The PDK used here is IHP SG13G2 with a modified .lib file: the timing, capacitance and power values were changed, while the .lef, .gds and wire RC files are unchanged. All results below are for the modified .lib, and differ from what the original PDK gives.

[src/rtl/frame_gen_pkg.sv]
// Shared encodings for axis_frame_gen: payload modes, FSM states and PN LFSR constants.
package frame_gen_pkg;

    localparam logic [1:0] MODE_RAMP  = 2'd0;
    localparam logic [1:0] MODE_CONST = 2'd1;
    localparam logic [1:0] MODE_PN    = 2'd2;

    typedef enum logic [1:0] {
        StIdle,
        StActive,
        StPad,
        StGap
    } state_e;

    // x^15 + x^14 + 1, shifting towards the MSB; the MSB is the output bit.
    localparam logic [14:0]  LFSR_SEED   = 15'h7FFF;
    localparam int unsigned  LFSR_TAP_HI = 14;
    localparam int unsigned  LFSR_TAP_LO = 13;

    function automatic logic [14:0] lfsr_next(input logic [14:0] s);
        return {s[13:0], s[LFSR_TAP_HI] ^ s[LFSR_TAP_LO]};
    endfunction

endpackage

[src/rtl/pn_lfsr.sv]
// 15-bit Fibonacci PN generator with step enable and synchronous reseed to LFSR_SEED.
module pn_lfsr
    import frame_gen_pkg::*;
(
    input  logic        aclk,
    input  logic        aresetn,
    input  logic        step,
    input  logic        reseed,
    output logic [14:0] state,
    output logic        pn_bit
);

    always_ff @(posedge aclk or negedge aresetn) begin
        if (!aresetn) begin
            state <= LFSR_SEED;
        end else if (reseed) begin
            state <= LFSR_SEED;
        end else if (step) begin
            state <= lfsr_next(state);
        end
    end

    assign pn_bit = state[LFSR_TAP_HI];

endmodule

[src/rtl/axis_frame_gen.sv]
// Framed AXI4-Stream test-signal source: ramp/constant/PN payload, zero pad, tlast, idle gap.
// Define FRAME_GEN_PN_EN to build the PN payload mode; without it mode 2 falls back to ramp.
module axis_frame_gen
    import frame_gen_pkg::*;
#(
    parameter int unsigned       DATA_W     = 16,
    parameter int unsigned       FRAME_LEN  = 40,
    parameter int unsigned       ACTIVE_LEN = 32,
    parameter int unsigned       GAP_LEN    = 0,
    parameter logic [DATA_W-1:0] CONST_VAL  = 16'h4000,
    parameter logic [DATA_W-1:0] PN_AMP     = 16'h3FFF
) (
    input  logic              aclk,
    input  logic              aresetn,
    input  logic              start,
    input  logic              stop,
    input  logic [1:0]        mode,
    input  logic [15:0]       num_frames,
    output logic [DATA_W-1:0] m_axis_tdata,
    output logic              m_axis_tvalid,
    input  logic              m_axis_tready,
    output logic              m_axis_tlast,
    output logic              busy,
    output logic              frame_done,
    output logic [15:0]       frame_cnt
);

    localparam int unsigned       BEAT_W     = $clog2(FRAME_LEN + 1);
    localparam int unsigned       GAP_W      = (GAP_LEN > 1) ? $clog2(GAP_LEN) : 1;
    localparam logic [BEAT_W-1:0] ACTIVE_END = BEAT_W'(ACTIVE_LEN);
    localparam logic [BEAT_W-1:0] LAST_BEAT  = BEAT_W'(FRAME_LEN - 1);
    localparam logic [GAP_W-1:0]  GAP_LAST   = GAP_W'(GAP_LEN - 1);
    localparam logic              FIRST_LAST = (FRAME_LEN == 1);

    if (FRAME_LEN < 1 || ACTIVE_LEN < 1 || ACTIVE_LEN > FRAME_LEN || PN_AMP[DATA_W-1])
    begin : g_param_check
        $error("axis_frame_gen: illegal FRAME_LEN/ACTIVE_LEN/PN_AMP");
    end

    state_e            state_q;
    logic [BEAT_W-1:0] beat_q;
    logic [BEAT_W-1:0] beat_nxt;
    logic [BEAT_W-1:0] idx;
    logic [GAP_W-1:0]  gap_q;
    logic [1:0]        mode_q;
    logic [1:0]        mode_sel;
    logic              stop_q;
    logic              handshake;
    logic              burst_end;
    logic [15:0]       cnt_inc;
    logic [DATA_W-1:0] payload_nxt;

    assign handshake = m_axis_tvalid && m_axis_tready;
    assign beat_nxt  = beat_q + 1'b1;
    assign cnt_inc   = frame_cnt + 16'd1;
    assign burst_end = stop_q || stop || (num_frames != 16'd0 && cnt_inc == num_frames);
    assign busy      = (state_q != StIdle);

`ifdef FRAME_GEN_PN_EN
    logic [14:0] lfsr_state;
    logic        lfsr_bit;

    pn_lfsr u_pn_lfsr (
        .aclk    (aclk),
        .aresetn (aresetn),
        .step    (handshake && state_q == StActive),
        .reseed  (handshake && m_axis_tlast),
        .state   (lfsr_state),
        .pn_bit  (lfsr_bit)
    );
`endif

    // Payload of the beat that will be loaded at the next advance; beat 0 always starts
    // from a freshly seeded LFSR, later beats see the LFSR after this beat's step.
    always_comb begin
        idx         = (state_q == StIdle || state_q == StGap || m_axis_tlast) ? '0 : beat_nxt;
        mode_sel    = (state_q == StIdle) ? mode : mode_q;
        payload_nxt = DATA_W'(idx);
        if (mode_sel == MODE_CONST) begin
            payload_nxt = CONST_VAL;
        end
`ifdef FRAME_GEN_PN_EN
        if (mode_sel == MODE_PN) begin
            payload_nxt = ((idx == '0) ? LFSR_SEED[LFSR_TAP_HI] : lfsr_state[LFSR_TAP_LO])
                        ? PN_AMP : -PN_AMP;
        end
`endif
    end

    always_ff @(posedge aclk or negedge aresetn) begin
        if (!aresetn) begin
            state_q       <= StIdle;
            beat_q        <= '0;
            gap_q         <= '0;
            mode_q        <= MODE_RAMP;
            stop_q        <= 1'b0;
            m_axis_tdata  <= '0;
            m_axis_tvalid <= 1'b0;
            m_axis_tlast  <= 1'b0;
            frame_done    <= 1'b0;
            frame_cnt     <= '0;
        end else begin
            frame_done <= 1'b0;
            case (state_q)
                StIdle: begin
                    if (start) begin
                        state_q       <= StActive;
                        beat_q        <= '0;
                        frame_cnt     <= '0;
                        mode_q        <= mode;
                        stop_q        <= stop;
                        m_axis_tvalid <= 1'b1;
                        m_axis_tdata  <= payload_nxt;
                        m_axis_tlast  <= FIRST_LAST;
                    end
                end
                StGap: begin
                    stop_q <= stop_q | stop;
                    if (gap_q == GAP_LAST) begin
                        state_q       <= StActive;
                        gap_q         <= '0;
                        m_axis_tvalid <= 1'b1;
                        m_axis_tdata  <= payload_nxt;
                        m_axis_tlast  <= FIRST_LAST;
                    end else begin
                        gap_q <= gap_q + 1'b1;
                    end
                end
                default: begin
                    if (stop) begin
                        stop_q <= 1'b1;
                    end
                    if (handshake && m_axis_tlast) begin
                        frame_done <= 1'b1;
                        frame_cnt  <= cnt_inc;
                        beat_q     <= '0;
                        stop_q     <= 1'b0;
                        if (burst_end) begin
                            state_q       <= StIdle;
                            m_axis_tvalid <= 1'b0;
                            m_axis_tdata  <= '0;
                            m_axis_tlast  <= 1'b0;
                        end else if (GAP_LEN != 0) begin
                            state_q       <= StGap;
                            gap_q         <= '0;
                            m_axis_tvalid <= 1'b0;
                            m_axis_tdata  <= '0;
                            m_axis_tlast  <= 1'b0;
                        end else begin
                            state_q      <= StActive;
                            m_axis_tdata <= payload_nxt;
                            m_axis_tlast <= FIRST_LAST;
                        end
                    end else if (handshake) begin
                        beat_q       <= beat_nxt;
                        state_q      <= (beat_nxt < ACTIVE_END) ? StActive : StPad;
                        m_axis_tdata <= (beat_nxt < ACTIVE_END) ? payload_nxt : '0;
                        m_axis_tlast <= (beat_nxt == LAST_BEAT);
                    end
                end
            endcase
        end
    end

endmodule
[config.mk]
export PLATFORM = ihp-sg13g2
export DESIGN_NAME = axis_frame_gen
export DESIGN_NICKNAME = d
export VERILOG_FILES = /design/src/rtl/frame_gen_pkg.sv /design/src/rtl/pn_lfsr.sv /design/src/rtl/axis_frame_gen.sv
export SDC_FILE = /design/constraint.sdc
export NUM_CORES = 1
export LEC_CHECK = 0
export BUFFER_PORTS_ARGS = -buffer_cell sg13g2_buf_1
export CAP_MARGIN = 0
export CELL_PAD_IN_SITES_DETAIL_PLACEMENT = 1
export CELL_PAD_IN_SITES_GLOBAL_PLACEMENT = 2
export CORE_ASPECT_RATIO = 0.75
export CORE_MARGIN = 20
export CORE_UTILIZATION = 38
export DETAILED_ROUTE_END_ITERATION = 8
export GPL_ROUTABILITY_DRIVEN = 0
export LIB_FILES = /design/modified/sg13g2_stdcell_typ_1p20V_25C.lib
export PLACE_DENSITY = 0.85
export SYNTH_ARGS = -nofsm -noshare
export SYNTH_HDL_FRONTEND = slang
export SYNTH_SLANG_ARGS = --single-unit
[constraint.sdc]
create_clock -name aclk -period 3.15 [get_ports aclk]
set_clock_uncertainty 0.05 [all_clocks]
set_input_delay 0.1575 -clock aclk [delete_from_list [all_inputs] [get_ports aclk]]
set_output_delay 0.1575 -clock aclk [all_outputs]
set_load 0.005 [all_outputs]
[ihp-sg13g2_excerpts/config.mk]
# Some lines of ihp-sg13g2/config.mk
# The design's config.mk overrides what is set with ?=.
export DONT_USE_CELLS += \
sg13g2_lgcp_1 \
sg13g2_sighold \
sg13g2_slgcp_1 \
sg13g2_dfrbp_2
export MIN_ROUTING_LAYER    ?= Metal2
export MAX_ROUTING_LAYER    ?= Metal5
[ihp-sg13g2_excerpts/tech.lef]
# Some lines of ihp-sg13g2/lef/sg13g2_tech.lef
LAYER Metal1
  TYPE ROUTING ;
  DIRECTION HORIZONTAL ;
  PITCH 0.42 ;
  WIDTH 0.16 ;
END Metal1
LAYER Metal2
  TYPE ROUTING ;
  DIRECTION VERTICAL ;
  PITCH 0.48 ;
  WIDTH 0.20 ;
END Metal2
LAYER Metal3
  TYPE ROUTING ;
  DIRECTION HORIZONTAL ;
  PITCH 0.42 ;
  WIDTH 0.20 ;
END Metal3
LAYER Metal4
  TYPE ROUTING ;
  DIRECTION VERTICAL ;
  PITCH 0.48 ;
  WIDTH 0.20 ;
END Metal4
LAYER Metal5
  TYPE ROUTING ;
  DIRECTION HORIZONTAL ;
  PITCH 0.42 ;
  WIDTH 0.20 ;
END Metal5
# Some lines of ihp-sg13g2/lef/sg13g2_stdcell.lef
SITE CoreSite
  CLASS CORE ;
  SIZE 0.48 BY 3.78 ;
END CoreSite
[ihp-sg13g2_excerpts/setRC.tcl]
# Some lines of ihp-sg13g2/setRC.tcl
# kohm/um and pF/um, for estimates until the routed wires are extracted.
set_layer_rc -layer Metal2 -resistance 2.53519E-03 -capacitance 1.69121E-04
set_layer_rc -layer Metal3 -resistance 1.54329E-03 -capacitance 1.82832E-04
set_layer_rc -layer Metal4 -resistance 6.31424E-04 -capacitance 1.66454E-04
set_layer_rc -layer Metal5 -resistance 6.84051E-04 -capacitance 8.57431E-05
set_wire_rc -signal -resistance 2.07259E-03 -capacitance 1.73072E-04
set_wire_rc -clock -resistance 2.48603E-03 -capacitance 1.44812E-04
[ihp-sg13g2_excerpts/modified/cells.lib]
/* modified .lib: these are not the original PDK's values */
/* Excerpt of the modified library that the flow read. It holds, for a selection of cell families,
   the type with the most total area after synthesis (run 1). Some cells of the worst setup path
   after synthesis (run 1) are included. Delay tables are given for some arcs of that path, cut to
   the rows and columns near its slews and loads. Of an arc's conditions, only those that set its
   delay on the path are kept. Further tables are examples, with their first few index points only.
   Other cells, attributes and tables are omitted. */
/* /design/modified/sg13g2_stdcell_typ_1p20V_25C.lib (modified) */
library (sg13g2_stdcell_typ_1p20V_25C) {
  delay_model : table_lookup;
  capacitive_load_unit (1,pf);
  leakage_power_unit : "1pW";
  time_unit : "1ns";
  voltage_unit : "1V";
  nom_voltage : 1.2;
  power_lut_template (POWER_7x7ds1) {
    variable_1 : input_transition_time;
    variable_2 : total_output_net_capacitance;
  }
  lu_table_template (TIMING_DELAY_7x7ds1) {
    variable_1 : input_net_transition;
    variable_2 : total_output_net_capacitance;
  }
  power_lut_template (passive_POWER_7x1ds1) {
    variable_1 : input_transition_time;
  }
  cell (sg13g2_a21oi_1) {
    area : 9.072;
    cell_leakage_power : 109.898;
    pin (Y) {
      direction : "output";
      function : "!((A1*A2)+B1)";
    }
    pin (A1) {
      direction : "input";
      capacitance : 0.00213988;
    }
    pin (A2) {
      direction : "input";
      capacitance : 0.00216514;
    }
    pin (B1) {
      direction : "input";
      capacitance : 0.00204359;
    }
  }
  cell (sg13g2_a22oi_1) {
    area : 10.8486;
    pin (Y) {
      direction : "output";
      function : "!((A1*A2)+(B1*B2))";
      timing () {
        related_pin : "A2";
        timing_sense : negative_unate;
        timing_type : combinational;
        when : "(A1 * B1)";
        cell_fall (TIMING_DELAY_7x7ds1) {
          index_1 ("0.0966, 0.174");
          index_2 ("0.001, 0.0234");
          values ( \
            "0.101357, 0.233082", \
            "0.127851, 0.275214" \
          );
        }
      }
    }
    pin (A1) {
      direction : "input";
      capacitance : 0.00220356;
    }
    pin (A2) {
      direction : "input";
      capacitance : 0.00219794;
    }
    pin (B1) {
      direction : "input";
      capacitance : 0.00215689;
    }
    pin (B2) {
      direction : "input";
      capacitance : 0.00214093;
    }
  }
  cell (sg13g2_and2_1) {
    area : 9.072;
    cell_leakage_power : 137.61;
    pin (X) {
      direction : "output";
      function : "(A*B)";
      timing () {
        related_pin : "A";
        timing_sense : positive_unate;
        timing_type : combinational;
        cell_rise (TIMING_DELAY_7x7ds1) {
          index_1 ("0.0186, 0.0966");
          index_2 ("0.001, 0.0234");
          values ( \
            "0.0656345, 0.133731", \
            "0.0975023, 0.166563" \
          );
        }
      }
    }
    pin (A) {
      direction : "input";
      capacitance : 0.00256799;
    }
    pin (B) {
      direction : "input";
      capacitance : 0.00256148;
    }
  }
  cell (sg13g2_buf_8) {
    area : 23.5872;
    cell_leakage_power : 505.664;
    pin (X) {
      direction : "output";
      function : "A";
      timing () {
        related_pin : "A";
        timing_sense : positive_unate;
        timing_type : combinational;
        cell_rise (TIMING_DELAY_7x7ds1) {
          index_1 ("0.0186, 0.0966");
          index_2 ("0.001, 0.1872, 0.312");
          values ( \
            "0.0843643, 0.194354, 0.260593", \
            "0.141455, 0.253219, 0.319234" \
          );
        }
      }
    }
    pin (A) {
      direction : "input";
      capacitance : 0.00565341;
    }
  }
  cell (sg13g2_dfrbpq_1) {
    area : 48.9888;
    cell_leakage_power : 321.625;
    pin (Q) {
      direction : "output";
      function : "IQ";
      timing () {
        related_pin : "CLK";
        timing_sense : non_unate;
        timing_type : rising_edge;
        cell_rise (TIMING_DELAY_7x7ds1) {
          index_1 ("0.0186, 0.0966");
          index_2 ("0.001, 0.0234");
          values ( \
            "0.154749, 0.21934", \
            "0.191944, 0.257105" \
          );
        }
      }
    }
    pin (CLK) {
      direction : "input";
      capacitance : 0.00268659;
      internal_power () {
        rise_power (passive_POWER_7x1ds1) {
          index_1 ("0.0186, 0.0966");
          values ( \
            "0.0102735, 0.00991427" \
          );
        }
      }
    }
    pin (D) {
      direction : "input";
      capacitance : 0.00137703;
    }
    pin (RESET_B) {
      direction : "input";
      capacitance : 0.00493406;
    }
    ff (IQ,IQN) {
      clear : "RESET_B'";
      clocked_on : "CLK";
      next_state : "D";
    }
  }
  cell (sg13g2_inv_1) {
    area : 5.4432;
    cell_leakage_power : 65.5233;
    pin (Y) {
      direction : "output";
      function : "!(A)";
      timing () {
        related_pin : "A";
        timing_sense : negative_unate;
        timing_type : combinational;
        cell_rise (TIMING_DELAY_7x7ds1) {
          index_1 ("0.0186, 0.0966");
          index_2 ("0.001, 0.0234, 0.039");
          values ( \
            "0.0230325, 0.0950845, 0.143513", \
            "0.0446134, 0.142664, 0.193023" \
          );
        }
      }
    }
    pin (A) {
      direction : "input";
      capacitance : 0.00220794;
    }
  }
  cell (sg13g2_mux2_1) {
    area : 18.144;
    cell_leakage_power : 172.437;
    pin (X) {
      direction : "output";
      function : "(!S*A0)+(S*A1)";
      timing () {
        related_pin : "A0";
        timing_sense : positive_unate;
        timing_type : combinational;
        cell_rise (TIMING_DELAY_7x7ds1) {
          index_1 ("0.0186, 0.0966");
          index_2 ("0.001, 0.0234, 0.039");
          values ( \
            "0.101869, 0.192928, 0.250164", \
            "0.147661, 0.239148, 0.296509" \
          );
        }
      }
    }
    pin (A0) {
      direction : "input";
      capacitance : 0.002002;
    }
    pin (A1) {
      direction : "input";
      capacitance : 0.00207692;
    }
    pin (S) {
      direction : "input";
      capacitance : 0.00363622;
    }
  }
  cell (sg13g2_nand2_1) {
    area : 7.2576;
    cell_leakage_power : 64.9965;
    pin (Y) {
      direction : "output";
      function : "!(A*B)";
      internal_power () {
        related_pin : "B";
        rise_power (POWER_7x7ds1) {
          index_1 ("0.0186, 0.0966, 0.174");
          index_2 ("0.001, 0.0234");
          values ( \
            "0.00235932, 0.00253777", \
            "0.00217481, 0.00237313", \
            "0.00231552, 0.00229854" \
          );
        }
      }
    }
    pin (A) {
      direction : "input";
      capacitance : 0.00251076;
    }
    pin (B) {
      direction : "input";
      capacitance : 0.00259096;
    }
  }
  cell (sg13g2_nand4_1) {
    area : 10.8864;
    pin (Y) {
      direction : "output";
      function : "!(A*B*C*D)";
      timing () {
        related_pin : "D";
        timing_sense : negative_unate;
        timing_type : combinational;
        cell_fall (TIMING_DELAY_7x7ds1) {
          index_1 ("0.0186, 0.0966, 0.174");
          index_2 ("0.001, 0.0234");
          values ( \
            "0.0887632, 0.279152", \
            "0.11641, 0.310284", \
            "0.135355, 0.335377" \
          );
        }
      }
    }
    pin (A) {
      direction : "input";
      capacitance : 0.0024978;
    }
    pin (B) {
      direction : "input";
      capacitance : 0.002619;
    }
    pin (C) {
      direction : "input";
      capacitance : 0.00263529;
    }
    pin (D) {
      direction : "input";
      capacitance : 0.00260943;
    }
  }
  cell (sg13g2_nor2_1) {
    area : 7.2576;
    cell_leakage_power : 75.4604;
    pin (Y) {
      direction : "output";
      function : "!(A+B)";
    }
    pin (A) {
      direction : "input";
      capacitance : 0.0022501;
    }
    pin (B) {
      direction : "input";
      capacitance : 0.0021601;
    }
  }
  cell (sg13g2_nor4_1) {
    area : 10.8864;
    pin (Y) {
      direction : "output";
      function : "!(A+B+C+D)";
      timing () {
        related_pin : "C";
        timing_sense : negative_unate;
        timing_type : combinational;
        cell_rise (TIMING_DELAY_7x7ds1) {
          index_1 ("0.0186, 0.0966");
          index_2 ("0.001, 0.0234, 0.039");
          values ( \
            "0.103489, 0.386421, 0.580732", \
            "0.12886, 0.41381, 0.608794" \
          );
        }
      }
    }
    pin (A) {
      direction : "input";
      capacitance : 0.00221019;
    }
    pin (B) {
      direction : "input";
      capacitance : 0.00222222;
    }
    pin (C) {
      direction : "input";
      capacitance : 0.00219952;
    }
    pin (D) {
      direction : "input";
      capacitance : 0.00209612;
    }
  }
  cell (sg13g2_o21ai_1) {
    area : 9.072;
    cell_leakage_power : 79.7832;
    pin (Y) {
      direction : "output";
      function : "!((A1+A2)*B1)";
      timing () {
        related_pin : "A2";
        timing_sense : negative_unate;
        timing_type : combinational;
        cell_rise (TIMING_DELAY_7x7ds1) {
          index_1 ("0.0186, 0.0966");
          index_2 ("0.001, 0.0234, 0.039");
          values ( \
            "0.0783683, 0.289928, 0.433806", \
            "0.117783, 0.337669, 0.482019" \
          );
        }
      }
      internal_power () {
        related_pin : "B1";
        rise_power (POWER_7x7ds1) {
          index_1 ("0.0186, 0.0966");
          index_2 ("0.001, 0.0234, 0.039");
          values ( \
            "0.00153626, 0.00200214, 0.00199522", \
            "0.00139714, 0.00178803, 0.00182338" \
          );
        }
      }
    }
    pin (A1) {
      direction : "input";
      capacitance : 0.00229265;
    }
    pin (A2) {
      direction : "input";
      capacitance : 0.00227161;
    }
    pin (B1) {
      direction : "input";
      capacitance : 0.00218255;
    }
  }
  cell (sg13g2_or3_2) {
    area : 14.5152;
    cell_leakage_power : 115.862;
    pin (X) {
      direction : "output";
      function : "(A+B+C)";
      timing () {
        related_pin : "A";
        timing_sense : positive_unate;
        timing_type : combinational;
        cell_rise (TIMING_DELAY_7x7ds1) {
          index_1 ("0.0186, 0.0966, 0.174");
          index_2 ("0.001, 0.0468, 0.078");
          values ( \
            "0.085639, 0.170345, 0.220861", \
            "0.135982, 0.2215, 0.27187", \
            "0.17205, 0.259901, 0.310125" \
          );
        }
      }
    }
    pin (A) {
      direction : "input";
      capacitance : 0.00201684;
    }
    pin (B) {
      direction : "input";
      capacitance : 0.0019668;
    }
    pin (C) {
      direction : "input";
      capacitance : 0.00186943;
    }
  }
  cell (sg13g2_tielo) {
    area : 7.2576;
    cell_leakage_power : 43.9645;
    pin (L_LO) {
      direction : "output";
      function : "0";
    }
  }
  cell (sg13g2_xnor2_1) {
    area : 14.5152;
    cell_leakage_power : 165.552;
    pin (Y) {
      direction : "output";
      function : "!(A^B)";
      timing () {
        related_pin : "A";
        timing_sense : non_unate;
        timing_type : combinational;
        cell_rise (TIMING_DELAY_7x7ds1) {
          index_1 ("0.0186, 0.0966, 0.174");
          index_2 ("0.001, 0.0234");
          values ( \
            "0.0669072, 0.22929", \
            "0.100783, 0.268857", \
            "0.121828, 0.303031" \
          );
        }
      }
    }
    pin (A) {
      direction : "input";
      capacitance : 0.00477852;
    }
    pin (B) {
      direction : "input";
      capacitance : 0.00432506;
    }
  }
}
The following results are with the modified .lib, not the original.
# Yosys cells after proc, flatten, opt, wreduce, memory -nomap -nowiden
# Index checks and enable logic that the tools add are counted.
[word_totals] regBits=47 output_inout_bits=36 inputBits=23
[op_classes] n_eq_ne=6 mux=41 order_cmp=1 n_bitwise=2 addsub=3 reduce_logical=23
[op_table] op="two-way mux 16 bit" n=6
[op_table] op="one-hot mux 16 bit (2 select lines)" n=2
[op_table] op="two-way mux 15 bit" n=3
[op_table] op="two-way mux 6 bit" n=4
[op_table] op="adder 16 x 1 -> 16 bit (second input constant)" n=1
[op_table] op="== test 16 bit" n=1
[op_table] op="nonzero test 16 bit" n=1
[op_table] op="two-way mux 1 bit" n=15
[op_table] op="two-way mux 2 bit" n=6
[op_table] op="one-hot mux 6 bit (2 select lines)" n=1
[op_table] op="AND reduction 3 bit" n=3
[op_table] op="nonzero test 3 bit" n=3
[op_table] op="nonzero test 4 bit" n=2
[op_table] op="adder 6 x 1 -> 6 bit (second input constant)" n=1
[op_table] op="== test 6 bit (second input constant)" n=1
[op_table] op="less-than comparator 6 bit (second input constant)" n=1
[op_table] op="one-hot mux 1 bit (2 select lines)" n=3
[op_table] op="logical OR 1 bit" n=4
[op_table] op="!= test 2 bit (second input constant)" n=2
[op_table] op="one-hot mux 2 bit (2 select lines)" n=1
[op_table] op="AND reduction 2 bit" n=2
[op_table] op="AND reduction 4 bit" n=1
[op_table] op="nonzero test 2 bit" n=2
[op_table] op="logical AND 1 bit" n=3
[op_table] op="other kinds (7)" n=7

# Logic depth before layout (Yosys ltp)
# Gate-level depths: netlist (run 1).
[depth] ltp_word=9 mapped_depth=8

# Worst setup path after synthesis (run 1)
# OpenSTA, ideal clock, no wires.
[synth_path] kind="register -> register" from="register frame_cnt[4]" to="register m_axis_tvalid" path_stages_with_launch=9 slack_ns=1.615 setup_time_ns=0.137 required_time_ns=2.963 arrival_ns=1.347 path_cell_list="dfrbpq_1 -> buf_8 -> nand4_1 -> nor3_1 -> a21oi_1 -> nor4_1 -> nand4_1 -> o21ai_1 -> a22oi_1"
[synth_between] elab_chain_cells=6
[synth_lines] element="from (decl)" line_no="axis_frame_gen.sv:25" source="output logic [15:0] frame_cnt"
[synth_lines] element="from (signal assigned)" line_no="axis_frame_gen.sv:135" source="frame_cnt <= cnt_inc;"
[synth_lines] element="adder 16 x 1 -> 16 bit" line_no="axis_frame_gen.sv:55" source="assign cnt_inc = frame_cnt + 16'd1;"
[synth_lines] element="== test 16 bit" line_no="axis_frame_gen.sv:56" source="assign burst_end = stop_q || stop || (num_frames != 16'd0 && cnt_inc == num_frames);"
[synth_lines] element="logical AND 1 bit" line_no="axis_frame_gen.sv:56"
[synth_lines] element="logical OR 1 bit" line_no="axis_frame_gen.sv:56"
[synth_lines] element="nonzero test 3 bit (no source line)"
[synth_lines] element="AND reduction 4 bit (no source line)"
[synth_lines] element="to (signal assigned)" line_no="axis_frame_gen.sv:98" source="m_axis_tvalid <= 1'b0;"
[synth_lines] element="to (signal assigned)" line_no="axis_frame_gen.sv:112" source="m_axis_tvalid <= 1'b1;"
[synth_lines] element="to (signal assigned)" line_no="axis_frame_gen.sv:122" source="m_axis_tvalid <= 1'b1;"
[synth_lines] element="to (decl)" line_no="axis_frame_gen.sv:20" source="output logic m_axis_tvalid,"
# No other way between the ends.
# A chain may end at the register's enable or synchronous reset.

# Worst setup path in the final report (run 1)
[layout_path] from="register frame_cnt[2]" to="register m_axis_tvalid"
# The elaborated chain is that of the path after synthesis.

# Cells and area after synthesis (run 1), for the excerpt's cell types
[synth_cell_usage] lib_cell="dfrbpq_1" n=37 total_area_um2=1812.6
[synth_cell_usage] lib_cell="o21ai_1" n=49 total_area_um2=444.5
[synth_cell_usage] lib_cell="nand2_1" n=33 total_area_um2=239.5
[synth_cell_usage] lib_cell="xnor2_1" n=14 total_area_um2=203.2
[synth_cell_usage] lib_cell="nor2_1" n=24 total_area_um2=174.2
[synth_cell_usage] lib_cell="a21oi_1" n=19 total_area_um2=172.4
[synth_cell_usage] lib_cell="buf_8" n=6 total_area_um2=141.5
[synth_cell_usage] lib_cell="mux2_1" n=7 total_area_um2=127.0
[synth_cell_usage] lib_cell="and2_1" n=10 total_area_um2=90.7
[synth_cell_usage] lib_cell="nand4_1" n=8 total_area_um2=87.1
[synth_cell_usage] lib_cell="nor4_1" n=8 total_area_um2=87.1
[synth_cell_usage] lib_cell="inv_1" n=11 total_area_um2=59.9
[synth_cell_usage] lib_cell="a22oi_1" n=3 total_area_um2=32.5
[synth_cell_usage] lib_cell="or3_2" n=1 total_area_um2=14.5
[synth_cell_usage] lib_cell="tielo" n=1 total_area_um2=7.3
[synth_cell_usage] lib_cell="other types (15)" n=86 total_area_um2=854.6
[synth_cell_usage] lib_cell="total" n=317 total_area_um2=4548.6

# Cell delays on the worst setup path before layout (run 1)
# OpenSTA, ideal clock, no wires.
[synth_launch] kind="register -> register" launch_clk_at_ns=0.0000
[synth_arcs] lib_cell="dfrbpq_1" arc="CLK to Q" edges="rise to rise" input_transition_ns=0.0000 fanout=2 output_load_pF=0.0108 cell_delay_ns=0.1739 out_arrival_ns=0.1739
[synth_arcs] lib_cell="buf_8" arc="A to X" edges="rise to rise" input_transition_ns=0.0540 fanout=6 output_load_pF=0.0174 cell_delay_ns=0.1201 out_arrival_ns=0.2940
[synth_arcs] lib_cell="nand4_1" arc="D to Y" edges="rise to fall" input_transition_ns=0.0361 fanout=5 output_load_pF=0.0130 cell_delay_ns=0.1974 out_arrival_ns=0.4914
[synth_arcs] lib_cell="nor3_1" arc="B to Y" edges="fall to rise" input_transition_ns=0.1894 fanout=4 output_load_pF=0.0096 cell_delay_ns=0.2093 out_arrival_ns=0.7007
[synth_arcs] lib_cell="a21oi_1" arc="B1 to Y" edges="rise to fall" input_transition_ns=0.1876 fanout=1 output_load_pF=0.0022 cell_delay_ns=0.0805 out_arrival_ns=0.7812
[synth_arcs] lib_cell="nor4_1" arc="C to Y" edges="fall to rise" input_transition_ns=0.0732 fanout=1 output_load_pF=0.0027 cell_delay_ns=0.1430 out_arrival_ns=0.9242
[synth_arcs] lib_cell="nand4_1" arc="D to Y" edges="rise to fall" input_transition_ns=0.1193 fanout=1 output_load_pF=0.0021 cell_delay_ns=0.1320 out_arrival_ns=1.0561
[synth_arcs] lib_cell="o21ai_1" arc="A2 to Y" edges="fall to rise" input_transition_ns=0.0815 fanout=3 output_load_pF=0.0070 cell_delay_ns=0.1689 out_arrival_ns=1.2250
[synth_arcs] lib_cell="a22oi_1" arc="A2 to Y" edges="rise to fall" input_transition_ns=0.1504 fanout=1 output_load_pF=0.0014 cell_delay_ns=0.1222 out_arrival_ns=1.3473
[synth_path_end] arrival_ns=1.3473 required_time_ns=2.9627 slack_ns=1.6154

The following results are with the modified .lib, not the original.
==> results of run 1 <==
-- logic make-up (layout without fill, tap and decap cells) --
group | count (synthesis) | after routing | synth area share
XOR/XNOR | 19 | 19 | 0.0606
buffers and inverters | 38 | 92 | 0.0786
other | 1 | 10 | 0.00160
flip-flops | 37 | 37 | 0.398
AND/OR/NAND/NOR | 135 | 135 | 0.264
AO/OA/AOI/OAI | 80 | 80 | 0.169
multiplexers | 7 | 7 | 0.0279
-- cell usage after synthesis --
master and number:
sg13g2_o21ai_1 49, sg13g2_dfrbpq_1 37, sg13g2_nand2_1 33, sg13g2_nor2_1 24
sg13g2_a21oi_1 19, sg13g2_buf_1 19, sg13g2_nand3_1 14, sg13g2_xnor2_1 14
sg13g2_inv_1 11, sg13g2_nor3_1 11, sg13g2_and2_1 10, sg13g2_nand2b_1 9
sg13g2_nand4_1 8, sg13g2_nor4_1 8, sg13g2_mux2_1 7, sg13g2_a21o_1 6
sg13g2_buf_8 6, sg13g2_nand3b_1 6, sg13g2_xor2_1 5, sg13g2_nor2b_1 4
sg13g2_a221oi_1 3, sg13g2_a22oi_1 3, sg13g2_and3_1 3, sg13g2_buf_2 2
sg13g2_and4_1 1, sg13g2_nor2_2 1, sg13g2_or2_1 1, sg13g2_or3_1 1
sg13g2_or3_2 1, sg13g2_tielo 1
-- metrics by stage --
| stage | instances | setup slack (ps) | hold slack, ps |
|---|---|---|---|
| floorplan | 326 | 1620 | 204 |
| global placement | 367 | 1370 | 226 |
| detailed placement | 367 | 1290 | 232 |
| CTS | 379 | 1260 | 3.83 |
| global route | 380 | 988 | 1.46 |
| finish | 380 | 1230 | 20.5 |
-- worst reg2reg max path, stage by stage (launching register included) --
cell             delay, ps
sg13g2_dfrbpq_1        270
sg13g2_nand3_1         280
sg13g2_o21ai_1         200
sg13g2_nand3b_1        120
sg13g2_a221oi_1        270
sg13g2_nand4_1         200
sg13g2_o21ai_1         250
sg13g2_a22oi_1         150
-- registers in the layout, summed over array words and instances, names as in the netlist --
signal	cells
m_axis_tvalid	1
frame_cnt	16
m_axis_tdata	6
m_axis_tlast	1
gap_q	1
stop_q	1
beat_q	6
mode_q	2
state_q	2
frame_done	1
-- cell type report --
| class | instances | area (um2) |
|---|---|---|
| tie | 10 | 72.6 |
| multi-input combinational | 241 | 2370 |
| timing repair buffer | 69 | 510 |
| clock buffer | 12 | 174 |
| inverter | 11 | 59.9 |
| sequential | 37 | 1810 |
| fill | 846 | 6410 |
-- layer usage --
metal	up-vias	GRT usage	share of wire
Metal1	1234	-	-
Metal2	1114	0.158	0.51
Metal3	19	0.114	0.48
Metal4	0	0	0.0081
Metal5	-	0	0
-- power by group --
part | switching (mW) | internal (mW)
clock network | 0.105 | 0.165
registers | 0.0410 | 0.699
logic | 0.181 | 0.135
-- what timing repair did --
action / in CTS / in global routing
hold buffers: 0 / 1
hold endpoints to repair: 0 / 1
resized for setup: 0 / 0
-- how the worst max path moves through the flow --
stage / end / cells after the start / slack (ps)
3_3_place_gp: m_axis_tvalid / 7 / 1370
2_1_floorplan: m_axis_tvalid / 8 / 1620
5_1_grt: m_axis_tvalid / 7 / 990
4_1_cts: m_axis_tvalid / 7 / 1260
6_report: m_axis_tvalid / 7 / 1230
3_5_place_dp: m_axis_tvalid / 7 / 1290
==> impl.org, run 1 <==
** GRT
- Overall track demand over capacity in global routing :: 0.0667
- Initial antenna violation count :: 0
- Global-route wire length before repair :: between 15000 and 20000 um
- The via count of the first global-routing pass is about 2600.
- Largest net degree at the start of global routing :: 9
- Global routing finished with a remaining overflow of 0.

** Detailed routing
- The routed layout has around 2400 vias.
- Antenna violation net count after detailed routing :: 0
- Metal2 routed wirelength after detailed routing :: between 5000 and 6000 um
- Sum of Metal3 wire segment lengths after detailed routing :: between 5000 and 6000 um
- In the routed design, unresolved DRC markers number 0.
- In the routed layout, each cell is associated on average with a via count of roughly 6.2.
- Summed over all layers, the routed wires come to roughly 11000 um.
- After the first detailed-routing iteration, the DRC count stood at around 120.
- First-pass DRT Iterations :: 4
- Mean routed wirelength per cell :: ~29 um
- Detailed routing placed a total of ~88 um of wire on Metal4.

** Power and ir drop
- After layout, the design draws a total of roughly 1.3 mW.
- IR analysis of the VDD net gives a maximum drop of between 4 and 5 mV.
- Pwr dens :: 265 nW/um2
- In this run the static leakage power is roughly 290 nW.

** Setup path
- Data on the critical path arrives at its endpoint at between 2000 and 2500 ps.
- Critical Setup Path Class :: flop to flop
- Flop-to-flop setup slack :: between 1000 and 1500 ps
- The slowest stage of the critical path is the sg13g2_nand3_1 cell.
- Grouping stages by cell kind, the critical path spends the most delay in compound AO/OA/AOI/OAI gates.
- Worst r2r path cells :: 7
- Along the worst path, the maximum fanout reaches 8.
- In this design, the stage delay of the slowest critical-path cell is about 280 ps.
- The endpoint identified for the worst register-to-register timing path is m_axis_tvalid.
- The worst setup path is launched from a flop.
- In this run the critical register-to-register path is launched from frame_cnt[2].
- The worst setup path is captured at a flop.
- The signal on the critical path passes through nand3_1, o21ai_1, nand3b_1, a221oi_1, nand4_1, o21ai_1, a22oi_1.
- The critical path contains buffers and inverters numbering 0 combined.
- STA puts the critical path data required time at roughly 3300 ps.
- Counting stages on the worst path, the most repeated cell is sg13g2_o21ai_1.
- The critical path starts at frame_cnt[2].

** Placement
- Sum of net half-perimeters after detailed placement :: approximately 9000 um
- Area post-placement :: just under 5000 um2
- Buffers added on ports :: between 40 and 50

** Synthesis
- For this run, the number of Yosys warnings is 1.
- The biggest area contributor in the post-synthesis netlist is sg13g2_dfrbpq_1.
- The synthesized netlist occupies a cell area of approximately 4500 um2.
- Synthesis produced a netlist whose cell count is approximately 320.
- Synthesized flop and latch total :: 37
- Dividing the synthesized area by the synthesized cell count gives around 14 um2.
- The synthesized netlist contains 30 unique library cells.
- Sequential element share of the synthesized area :: 0.398
- Sorting the synthesized cells by area gives the leading types as sg13g2_dfrbpq_1, sg13g2_o21ai_1, sg13g2_nand2_1, sg13g2_xnor2_1, sg13g2_nor2_1.
- The share of synthesized area in the top cell type comes to 0.398.

** Flow run
- Max-cap violation count :: 0

** Floorplanning
- The die is 135 um tall.
- The die covers 22400 um2.
- Pin placement for this block handled 59 I/O pins.
- Floorplan row count :: 24
- In this run the standard cell core region covers between 10000 and 15000 um2.
- In this run the horizontal extent of the chip is 166 um.
- Tap cell count :: 0
- For this configuration, the core starts out at a cell density of 0.399.

** Timing
- Setup violations remaining at the end of the flow were counted as 0.
- Final critical-path share of the clock period :: 0.611
- The hold violation total from the final report was 0.
- For the pin with the worst max-slew slack, the measured transition is just over 400 ps.
- For this run, the top clock speed supported by timing is slightly above 500 MHz.
- The max-fanout violation count came to 0.
- For the finished layout, the period the worst path requires is 1920 ps.
- Worst max-slew margin expressed relative to the limit :: 0.837
- Setup repair after global routing left no endpoint under its margin.
- Setup total negative slack :: 0 ps
- The final count of pins violating max slew is 0.

** Clock network
- Clock tree from TritonCTS :: done
- H-tree lvl count :: 3
- No sink is reached through more buffers than the 2 on the longest clock path.
- After clock tree synthesis, the clock-pin slew on the worst setup and hold paths is ~60 ps.
- Clock tree synthesis inserted a total of 9 buffers.
- Root Buffer Master :: sg13g2_buf_4
- For this design, the sink count on the clock tree is 37.
- Clock insertion delay at the later pin of the skew report :: roughly 350 ps
- Post-CTS setup buffers :: 0

** Layout
- Compared with the post-synthesis result, the final layout area differs by 9.93%.
- Fraction of final layout cells sized beyond drive strength 1 :: 0.0368
- The number of antenna diodes in the final layout is 0.
- Final #Nets :: 402
- Final cell area excluding filler cells :: around 5000 um2
- Commonest non-fill, non-tap cells in the layout :: sg13g2_buf_1, sg13g2_o21ai_1, sg13g2_dfrbpq_1
- Core utilization of the finished layout :: 0.438
- Most common cell after layout, fill and taps aside :: sg13g2_buf_1

** Status
- Outcome :: finished, final reports clean

** Hold path
- Worst min-delay path class :: primary input to flop
- Worst-case hold path end point :: stop_q
- In this run the most critical hold path is launched from stop.
- Cell count of the worst hold path :: 3
Note: power is estimated with default switching activity, not from simulation.
==> inputs of run 2 (changes only) <==
--- a/config.mk
+++ b/config.mk
@@ -11,11 +11,11 @@
 export CELL_PAD_IN_SITES_GLOBAL_PLACEMENT = 2
 export CORE_ASPECT_RATIO = 0.75
 export CORE_MARGIN = 20
-export CORE_UTILIZATION = 38
+export CORE_UTILIZATION = 31
 export DETAILED_ROUTE_END_ITERATION = 8
 export GPL_ROUTABILITY_DRIVEN = 0
 export LIB_FILES = /design/modified/sg13g2_stdcell_typ_1p20V_25C.lib
-export PLACE_DENSITY = 0.85
+export PLACE_DENSITY = 0.74
 export SYNTH_ARGS = -nofsm -noshare
 export SYNTH_HDL_FRONTEND = slang
 export SYNTH_SLANG_ARGS = --single-unit
==> constraint.sdc (replaced) <==
create_clock -name aclk -period 1.6 [get_ports aclk]
set_clock_uncertainty 0.05 [all_clocks]
set_input_delay 0.08 -clock aclk [delete_from_list [all_inputs] [get_ports aclk]]
set_output_delay 0.08 -clock aclk [all_outputs]
set_load 0.005 [all_outputs]
The following results are with the modified .lib, not the original.
==> run 2 against run 1 <==
Critical path type unchanged. Combinational power up 110%. The run now ends with setup timing unresolved. Register-to-register slack worse by 1400 ps. Largest cell class unchanged. Highest routed layer unchanged. Largest power group unchanged. Via count up 6.5%.
==> impl.org, run 2 (same netlist as run 1, synthesis figures left out) <==
** Layout
- In the layout the commonest cells are sg13g2_buf_1, sg13g2_o21ai_1, sg13g2_nand2_1, sg13g2_dfrbpq_1, sg13g2_nor2_1.
- The net total in the final layout came to 446 (+11%).
- Top Registers :: frame_cnt (16), beat_q (6), m_axis_tdata (6)
- frame_cnt holds more flip-flops than any other register.
- Relative to the synthesized area, the layout overhead comes to 20.9%.
- The cell area after layout is 5500 um2 (+10%).
- The number of flip-flops under the largest register name was 16 (unchanged).
- Most common cell after layout, fill and taps aside :: sg13g2_buf_1
- Fraction of final layout cells sized beyond drive strength 1 :: 0.0943 (+0.0575)
- N_diodes :: 0 (unchanged)

** Detailed routing
- Final Routed Wirelength :: 11600 um (+6.8%)
- Mean routed wirelength per cell :: 27.3 um (-4.3%)
- 1st-iter DRT viols :: 82 (-31%)
- The total via count in the routed design was 2522 (+6.5%).
- Per-cell via count in the routed design :: 5.95 (-4.5%)
- First-pass DRT Iterations :: 4 (unchanged)
- The residual antenna-violating net count after detailed routing came to 0 (unchanged).
- DRC :: 0 (unchanged)

** Floorplanning
- The die height came to 145 um (+7.5%).
- Tap cell count :: 0 (unchanged)
- The number of core rows is 27 (+13%).
- The area of the core came to 14300 um2 (+25%).
- The overall die width is 180 um (+8.1%).
- Starting density of the core :: 0.319 (-0.0796)
- The die footprint is 26100 um2 (+16%).
- The count of pins on the block boundary was 59 (unchanged).

** Timing
- Minimum period implied by the final worst setup slack :: 1790 ps (-139 ps)
- Crit path setup slack, layout :: -185 ps (-1410 ps)
- RSZ-0062 raised after global routing :: true
- Worst max-slew margin expressed relative to the limit :: 0.843 (+0.00536)
- The part of the cycle the worst path needs came to 1.12 (+0.505).
- Max Freq :: 560 MHz (+7.8%)
- The final count of pins violating max slew came to 0 (unchanged).
- The hold violation total from the final report was 0 (unchanged).
- The number of endpoints failing setup at the final stage is 5 (+5).
- The max-fanout violation count is 0 (unchanged).
- Slew at the pin closest to its max-slew limit :: 394 ps (-13.4 ps)
- Setup total negative slack :: -530 ps (-530 ps)

** Clock network
- The cell sitting at the root of the clock tree is a sg13g2_buf_8.
- Clock-pin slew of the registers on the worst-case setup and hold paths :: 40 ps (-20 ps)
- Clock tree from TritonCTS :: done
- Clock buffers created by TritonCTS :: 9 (unchanged)
- CTS max path bufs :: 2 (unchanged)
- Clock insertion delay at the later pin of the skew report :: 250 ps (-100 ps)
- CTS sink count :: 37 (unchanged)
- H-tree lvl count :: 3 (unchanged)

** GRT
- The pin count of the biggest net entering global routing came to 9 (unchanged).
- The total track usage is 0.0604 (-0.00628).
- Initial antenna violation count :: 0 (unchanged)
- Global route total overflow :: 0 (unchanged)
- The first-pass GRT wire length was 17900 um (+5.4%).
- The via count of the first global-routing pass is 2721 (+4.5%).

** Setup path
- The maximum fanout along the worst path came to 5 (-3).
- The required time at the endpoint of the critical path came to 1660 ps (-1650 ps).
- The worst setup path is launched from a flop.
- The worst setup path is captured at a flop.
- Worst Path Arrival :: 1850 ps (-230 ps)
- Critical Setup Path Class :: flop to flop

** Status
- The run finished, with violations left.
- Violations in the final reports :: setup timing

** Power and ir drop
- IR drop worst, VDD :: 4.01 mV (-13%)
- The power density of the placed cells came to 531 nW/um2 (+100%).
- Overall power consumption :: 2.92 mW (+120%)
- The static leakage power was 399 nW (+39%).

** Hold path
- The tightest min-delay check is of the primary input to flop type.

** Placement
- Buffers added on ports :: 48 (unchanged)
- The area after detailed placement is 5090 um2 (+5.9%).
- The post-place setup slack is -258 ps (-1550 ps).
- Sum of net half-perimeters after detailed placement :: 9520 um (+8.2%)

** Flow run
- The number of violations of the max-capacitance limit came to 0 (unchanged).
==> run 2: layout make-up <==
| cell class | instances | area (um2) |
|---|---|---|
| Tie cell | 10 | 72.6 |
| Inverter | 11 | 59.9 |
| Fill cell | 1081 | 8750 |
| Timing Repair Buffer | 113 | 871 |
| Clock buffer | 12 | 256 |
| Sequential cell | 37 | 1820 |
| Multi-Input combinational cell | 241 | 2420 |
==> run 2: path summary, 6_finish.rpt <==
check	start	endpoint	slack [ps]	depth (start not counted)
worst max-delay path	frame_cnt[4]	m_axis_tvalid	-190	9
worst min-delay path	stop	stop_q	20	3
worst max register to register	frame_cnt[4]	m_axis_tvalid	-190	9
worst min register to register	m_axis_tdata[2]	m_axis_tdata[2]	250	2
max in group asynchronous	aresetn	frame_cnt[4]	860	2
min in group asynchronous	aresetn	beat_q[1]	360	2
==> run 2: metrics by stage <==
| stage | util | hold WS [ps] | instances |
|---|---|---|---|
| after floorplan | - | 126 | 326 |
| after global placement | 0.357 | 232 | 404 |
| after detailed placement | 0.357 | 242 | 404 |
| after CTS | 0.379 | 25.6 | 419 |
| after global routing | 0.386 | 28.5 | 424 |
| final | 0.386 | 21.0 | 424 |
==> run 2: routing by layer <==
metal / wire length, um / track usage / vias to the layer above
Metal1: - / - / 1328
Metal2: 6190 / 0.140 / 1177
Metal3: 5320 / 0.105 / 17
Metal4: 81 / 0 / 0
Metal5: 0 / 0 / -
==> run 2: timing repair <==
| action | CTS | global route |
|---|---|---|
| hold buffers | 0 | 0 |
| endpoints found under the setup margin | 7 | 9 |
| gates resized for setup | 6 | 14 |
| setup buffers | 3 | 6 |
| pin swaps | 10 | 9 |
==> run 2: critical path: stages (launching register included) <==
cell and delay, ps:
sg13g2_dfrbpq_2 200, sg13g2_buf_1 130, sg13g2_buf_1 120, sg13g2_nand2_1 80
sg13g2_o21ai_1 140, sg13g2_nand3b_1 110, sg13g2_a221oi_1 220, sg13g2_nand4_1 140
sg13g2_o21ai_1 290, sg13g2_a22oi_1 160
==> run 2: report_power, final <==
| part | internal [mW] | total, mW | switching [mW] |
|---|---|---|---|
| registers | 1.38 | 1.46 | 0.0752 |
| logic | 0.288 | 0.656 | 0.368 |
| clock network | 0.573 | 0.806 | 0.233 |
==> inputs of run 3 (changes only) <==
--- a/config.mk
+++ b/config.mk
@@ -16,6 +16,7 @@
 export GPL_ROUTABILITY_DRIVEN = 0
 export LIB_FILES = /design/modified/sg13g2_stdcell_typ_1p20V_25C.lib
 export PLACE_DENSITY = 0.74
+export SETUP_SLACK_MARGIN = 0.5
 export SYNTH_ARGS = -nofsm -noshare
 export SYNTH_HDL_FRONTEND = slang
 export SYNTH_SLANG_ARGS = --single-unit
The following results are with the modified .lib, not the original.
==> run 3 against run 2 <==
The run still ends with setup timing unresolved. Fmax is 3.8% higher. Cell count is 8.7% higher. Hold slack better by 24 ps. Register-to-register slack better by 70 ps. Die area stayed put. Total power is 14% higher. Non-clock buffer count is 33 higher. Utilization is 5.0 points higher. Global-route usage is 0.50 points higher. Critical path depth is 2 lower. Combinational power is 54% higher.
==> impl.org, run 3 (same netlist as run 1, synthesis figures left out) <==
** Timing
- Number of max-fanout violations in the final report :: 0 (unchanged)
- The time the worst path needs with I/O delays and setup was 1720 ps (-65.9 ps).
- Max Freq :: 582 MHz (+3.8%)
- The final count of pins violating max slew is 0 (unchanged).
- Hold violation total from the final report :: 0 (unchanged)
- The minimum setup slack in the final design came to -120 ps (+65.9 ps).
- Slew at the pin closest to its max-slew limit :: 381 ps (-13.3 ps)
- Count of final setup violators :: 6 (+1)
- Worst max-slew margin expressed relative to the limit :: 0.848 (+0.00530)
- The part of the cycle the worst path needs was 1.07 (-0.0412).
- Setup repair after global routing could not meet its margin everywhere.

** Layout
- Leaving out fill and tap cells, the most frequent cell in the layout is sg13g2_buf_1.
- The number of inserted filler cells in the final layout is 1048 (-3.1%).
- Area growth, synth to finish :: 36.7%
- The largest registers in the layout are frame_cnt (16), beat_q (6), m_axis_tdata (6).
- The area taken by flip-flops and latches is 1830 um2 (+0.60%).
- The number of flip-flops under the largest register name came to 16 (unchanged).
- The share of post-route cells with drive strength above 1 was 0.226 (+0.131).
- N_diodes :: 0 (unchanged)
- Final #Nets :: 479 (+7.4%)
- The non-filler instance count after layout came to 461 (+8.7%).
- Commonest non-fill, non-tap cells in the layout :: sg13g2_buf_1, sg13g2_o21ai_1, sg13g2_nand2_1
- Ranked by flip-flop count, first place goes to frame_cnt.
- The footprint of the multi-input gates is 2550 um2 (+5.2%).

** Hold path
- Worst min-delay path class :: primary input to flop
- The startpoint identified for the worst hold timing path is mode[1].
- For hold timing, the worst endpoint is mode_q[1].
- The number of instances on the worst hold path was 2 (-1).

** Floorplanning
- Core Area :: 14300 um2 (unchanged)
- Floorplan row count :: 27 (unchanged)
- The die footprint was 26100 um2 (unchanged).
- Number of I/O pins :: 59 (unchanged)
- Starting density of the core :: 0.319 (unchanged)
- The overall die width came to 180 um (unchanged).
- The die height came to 145 um (unchanged).
- Tap cell count :: 0 (unchanged)

** Clock network
- H-tree lvl count :: 3 (unchanged)
- CTS placed an instance of sg13g2_buf_8 at the clock tree root.
- The sink count of the clock tree came to 37 (unchanged).
- The clock insertion delay at the later pin of the skew report came to 250 ps (about the same).
- TritonCTS built the clock tree.
- The clock-pin slew reported for the worst setup and hold paths after clock tree synthesis was 50 ps (about the same).
- Clock buffers created by TritonCTS :: 9 (unchanged)
- CTS max path bufs :: 2 (unchanged)

** GRT
- Via count of the first global-routing pass :: 2819 (+3.6%)
- The first-pass GRT wire length is 19400 um (+8.2%).
- Global route total overflow :: 0 (unchanged)
- The number of antenna violations at the first check in global routing was 0 (unchanged).
- Overall track demand over capacity in global routing :: 0.0654 (+0.00495)
- The pin count of the biggest net entering global routing came to 9 (unchanged).

** Detailed routing
- The average wire length per cell after detail routing was 28.3 um (+3.5%).
- Antenna violation net count after detailed routing :: 0 (unchanged)
- DRC :: 0 (unchanged)
- Number of vias in the routed layout :: 2682 (+6.3%)
- The routed length on Metal4 is 115 um (+42%).
- First-pass DRT Iterations :: 4 (unchanged)
- The mean number of vias per cell was 5.82 (-2.2%).
- The count of routing violations after the opening detailed-route iteration came to 89 (+8.5%).
- The overall routed net length is 13000 um (+13%).
- Highest layer used for signal routing :: Metal5
- The Metal2 wire length was 6730 um (+8.8%).
- Sum of Metal3 wire segment lengths after detailed routing :: 6180 um (+16%)

** Setup path
- Critical path, cell by cell :: nand3_1, o21ai_1, nand3b_1, a221oi_1, nand4_1, o21ai_1, a22oi_1
- Biggest fanout along the worst timing path :: 5 (unchanged)
- The slowest stage of the critical path is the sg13g2_o21ai_1 cell.
- The worst setup path is of the flop to flop kind.
- The worst register-to-register path ends at m_axis_tvalid.
- Critical Path Sink Type :: flop
- In this design, the largest share of critical-path delay is due to compound AO/OA/AOI/OAI gates.
- Launch instance of the worst register-to-register path :: frame_cnt[2]
- STA classifies the critical path startpoint as a flop.
- Worst r2r path cells :: 7 (-2)
- The register-to-register setup slack was -120 ps (+70 ps).
- The required time at the endpoint of the critical path was 1670 ps (about the same).
- Buffers & Inverters on Critical Path :: 0 (-2)
- The worst endpoint data arrival time is 1790 ps (-60 ps).
- The largest incremental delay on the critical path was 250 ps (-40 ps).
- In this design, the critical path's most frequently occurring cell is sg13g2_o21ai_1.

** Placement
- The half-perimeter wire length after placement was 9780 um (+2.8%).
- The count of placed standard cells including taps is 400 (-0.99%).
- Worst Setup Slack post-DPL :: -204 ps (+53.5 ps)
- Buffers added on ports :: 48 (unchanged)

** Status
- Violations in the final reports :: setup timing
- The run finished, with violations left.

** Power and ir drop
- The peak supply drop was 8.79 mV (+120%).
- Pwr dens :: 536 nW/um2 (+0.96%)
- Net switching power :: 0.809 mW (+20%)
- Switching part of the total power :: 0.243 (+0.0113)
- The share of power burned in the clock network was 0.256 (-0.020).
- The static leakage power came to 373 nW (-6.6%).
- Internal power contribution :: 2.52 mW (+12%)
- Reg power frac :: 0.442 (-0.058)
- Relative contribution of combinational cells to total power :: 0.303 (+0.079)

** Flow run
- The number of violations of the max-capacitance limit is 0 (unchanged).
[run 3: cell count changes in the layout (fill, tap and decap cells not counted), sizes merged]
cell         change
buf             +36
dlygate4sd3      +1
[run 3: power by group through the flow]
| stage | registers [mW] | clock network [mW] | logic [mW] |
|---|---|---|---|
| finish | 1.47 | 0.852 | 1.01 |
| global route | 1.48 | 0.897 | 1.10 |
| CTS | 1.47 | 0.860 | 0.857 |
| detailed placement | 1.48 | 0 | 0.674 |
| global placement | 1.48 | 0 | 0.663 |
| floorplan | 1.45 | 0 | 0.533 |
[run 3: final cells by class]
| type | instances | share of cell area |
|---|---|---|
| clock buffers | 16 | 0.0458 |
| flip-flops and latches | 37 | 0.295 |
| repair buffers | 146 | 0.226 |
| multi-input cells | 241 | 0.410 |
| tie cells | 10 | 0.0117 |
| inverters | 11 | 0.0120 |
[run 3: timing repair]
item	4_1_cts	5_1_grt
setup buffers	33	11
setup endpoints to repair	35	37
hold buffers	1	0
pin swaps	39	27
hold endpoints to repair	1	0
gates resized for setup	45	46
[run 3: worst max-delay path by stage]
stage | startpoint | end | slack (ps) | depth (start not counted)
finish | frame_cnt[2] | m_axis_tvalid | -120 | 7
global route | frame_cnt[2] | state_q[0] | -240 | 7
CTS | frame_cnt[2] | m_axis_tvalid | -50 | 7
detailed placement | frame_cnt[2] | m_axis_tvalid | -200 | 7
global placement | frame_cnt[2] | m_axis_tvalid | -140 | 7
floorplan | frame_cnt[1] | m_axis_tdata[14] | 70 | 8
[run 3: stage by stage]
| step | instance area, um2 | util | total power, mW | hold WS, ps | setup TNS (ps) |
|---|---|---|---|---|---|
| floorplan | 4760 | - | 1.99 | 126 | 0 |
| global placement | 5110 | 0.358 | 2.14 | 232 | -356 |
| detailed placement | 5110 | 0.358 | 2.16 | 234 | -574 |
| CTS | 5880 | 0.413 | 3.19 | 33.5 | -148 |
| global route | 6220 | 0.436 | 3.48 | 40.8 | -1830 |
| finish | 6220 | 0.436 | 3.33 | 44.8 | -437 |
[run 3: layer usage]
metal | global-route usage | vias to the layer above
Metal5 | 0 | -
Metal4 | 0.000507 | 4
Metal3 | 0.116 | 31
Metal2 | 0.147 | 1254
Metal1 | - | 1393
[run 3: worst register-to-register path: stages (launching register included)]
cell             delay (ps)
sg13g2_dfrbpq_2         210
sg13g2_nand3_1          220
sg13g2_o21ai_1          190
sg13g2_nand3b_1         120
sg13g2_a221oi_1         230
sg13g2_nand4_1          170
sg13g2_o21ai_1          250
sg13g2_a22oi_1          150
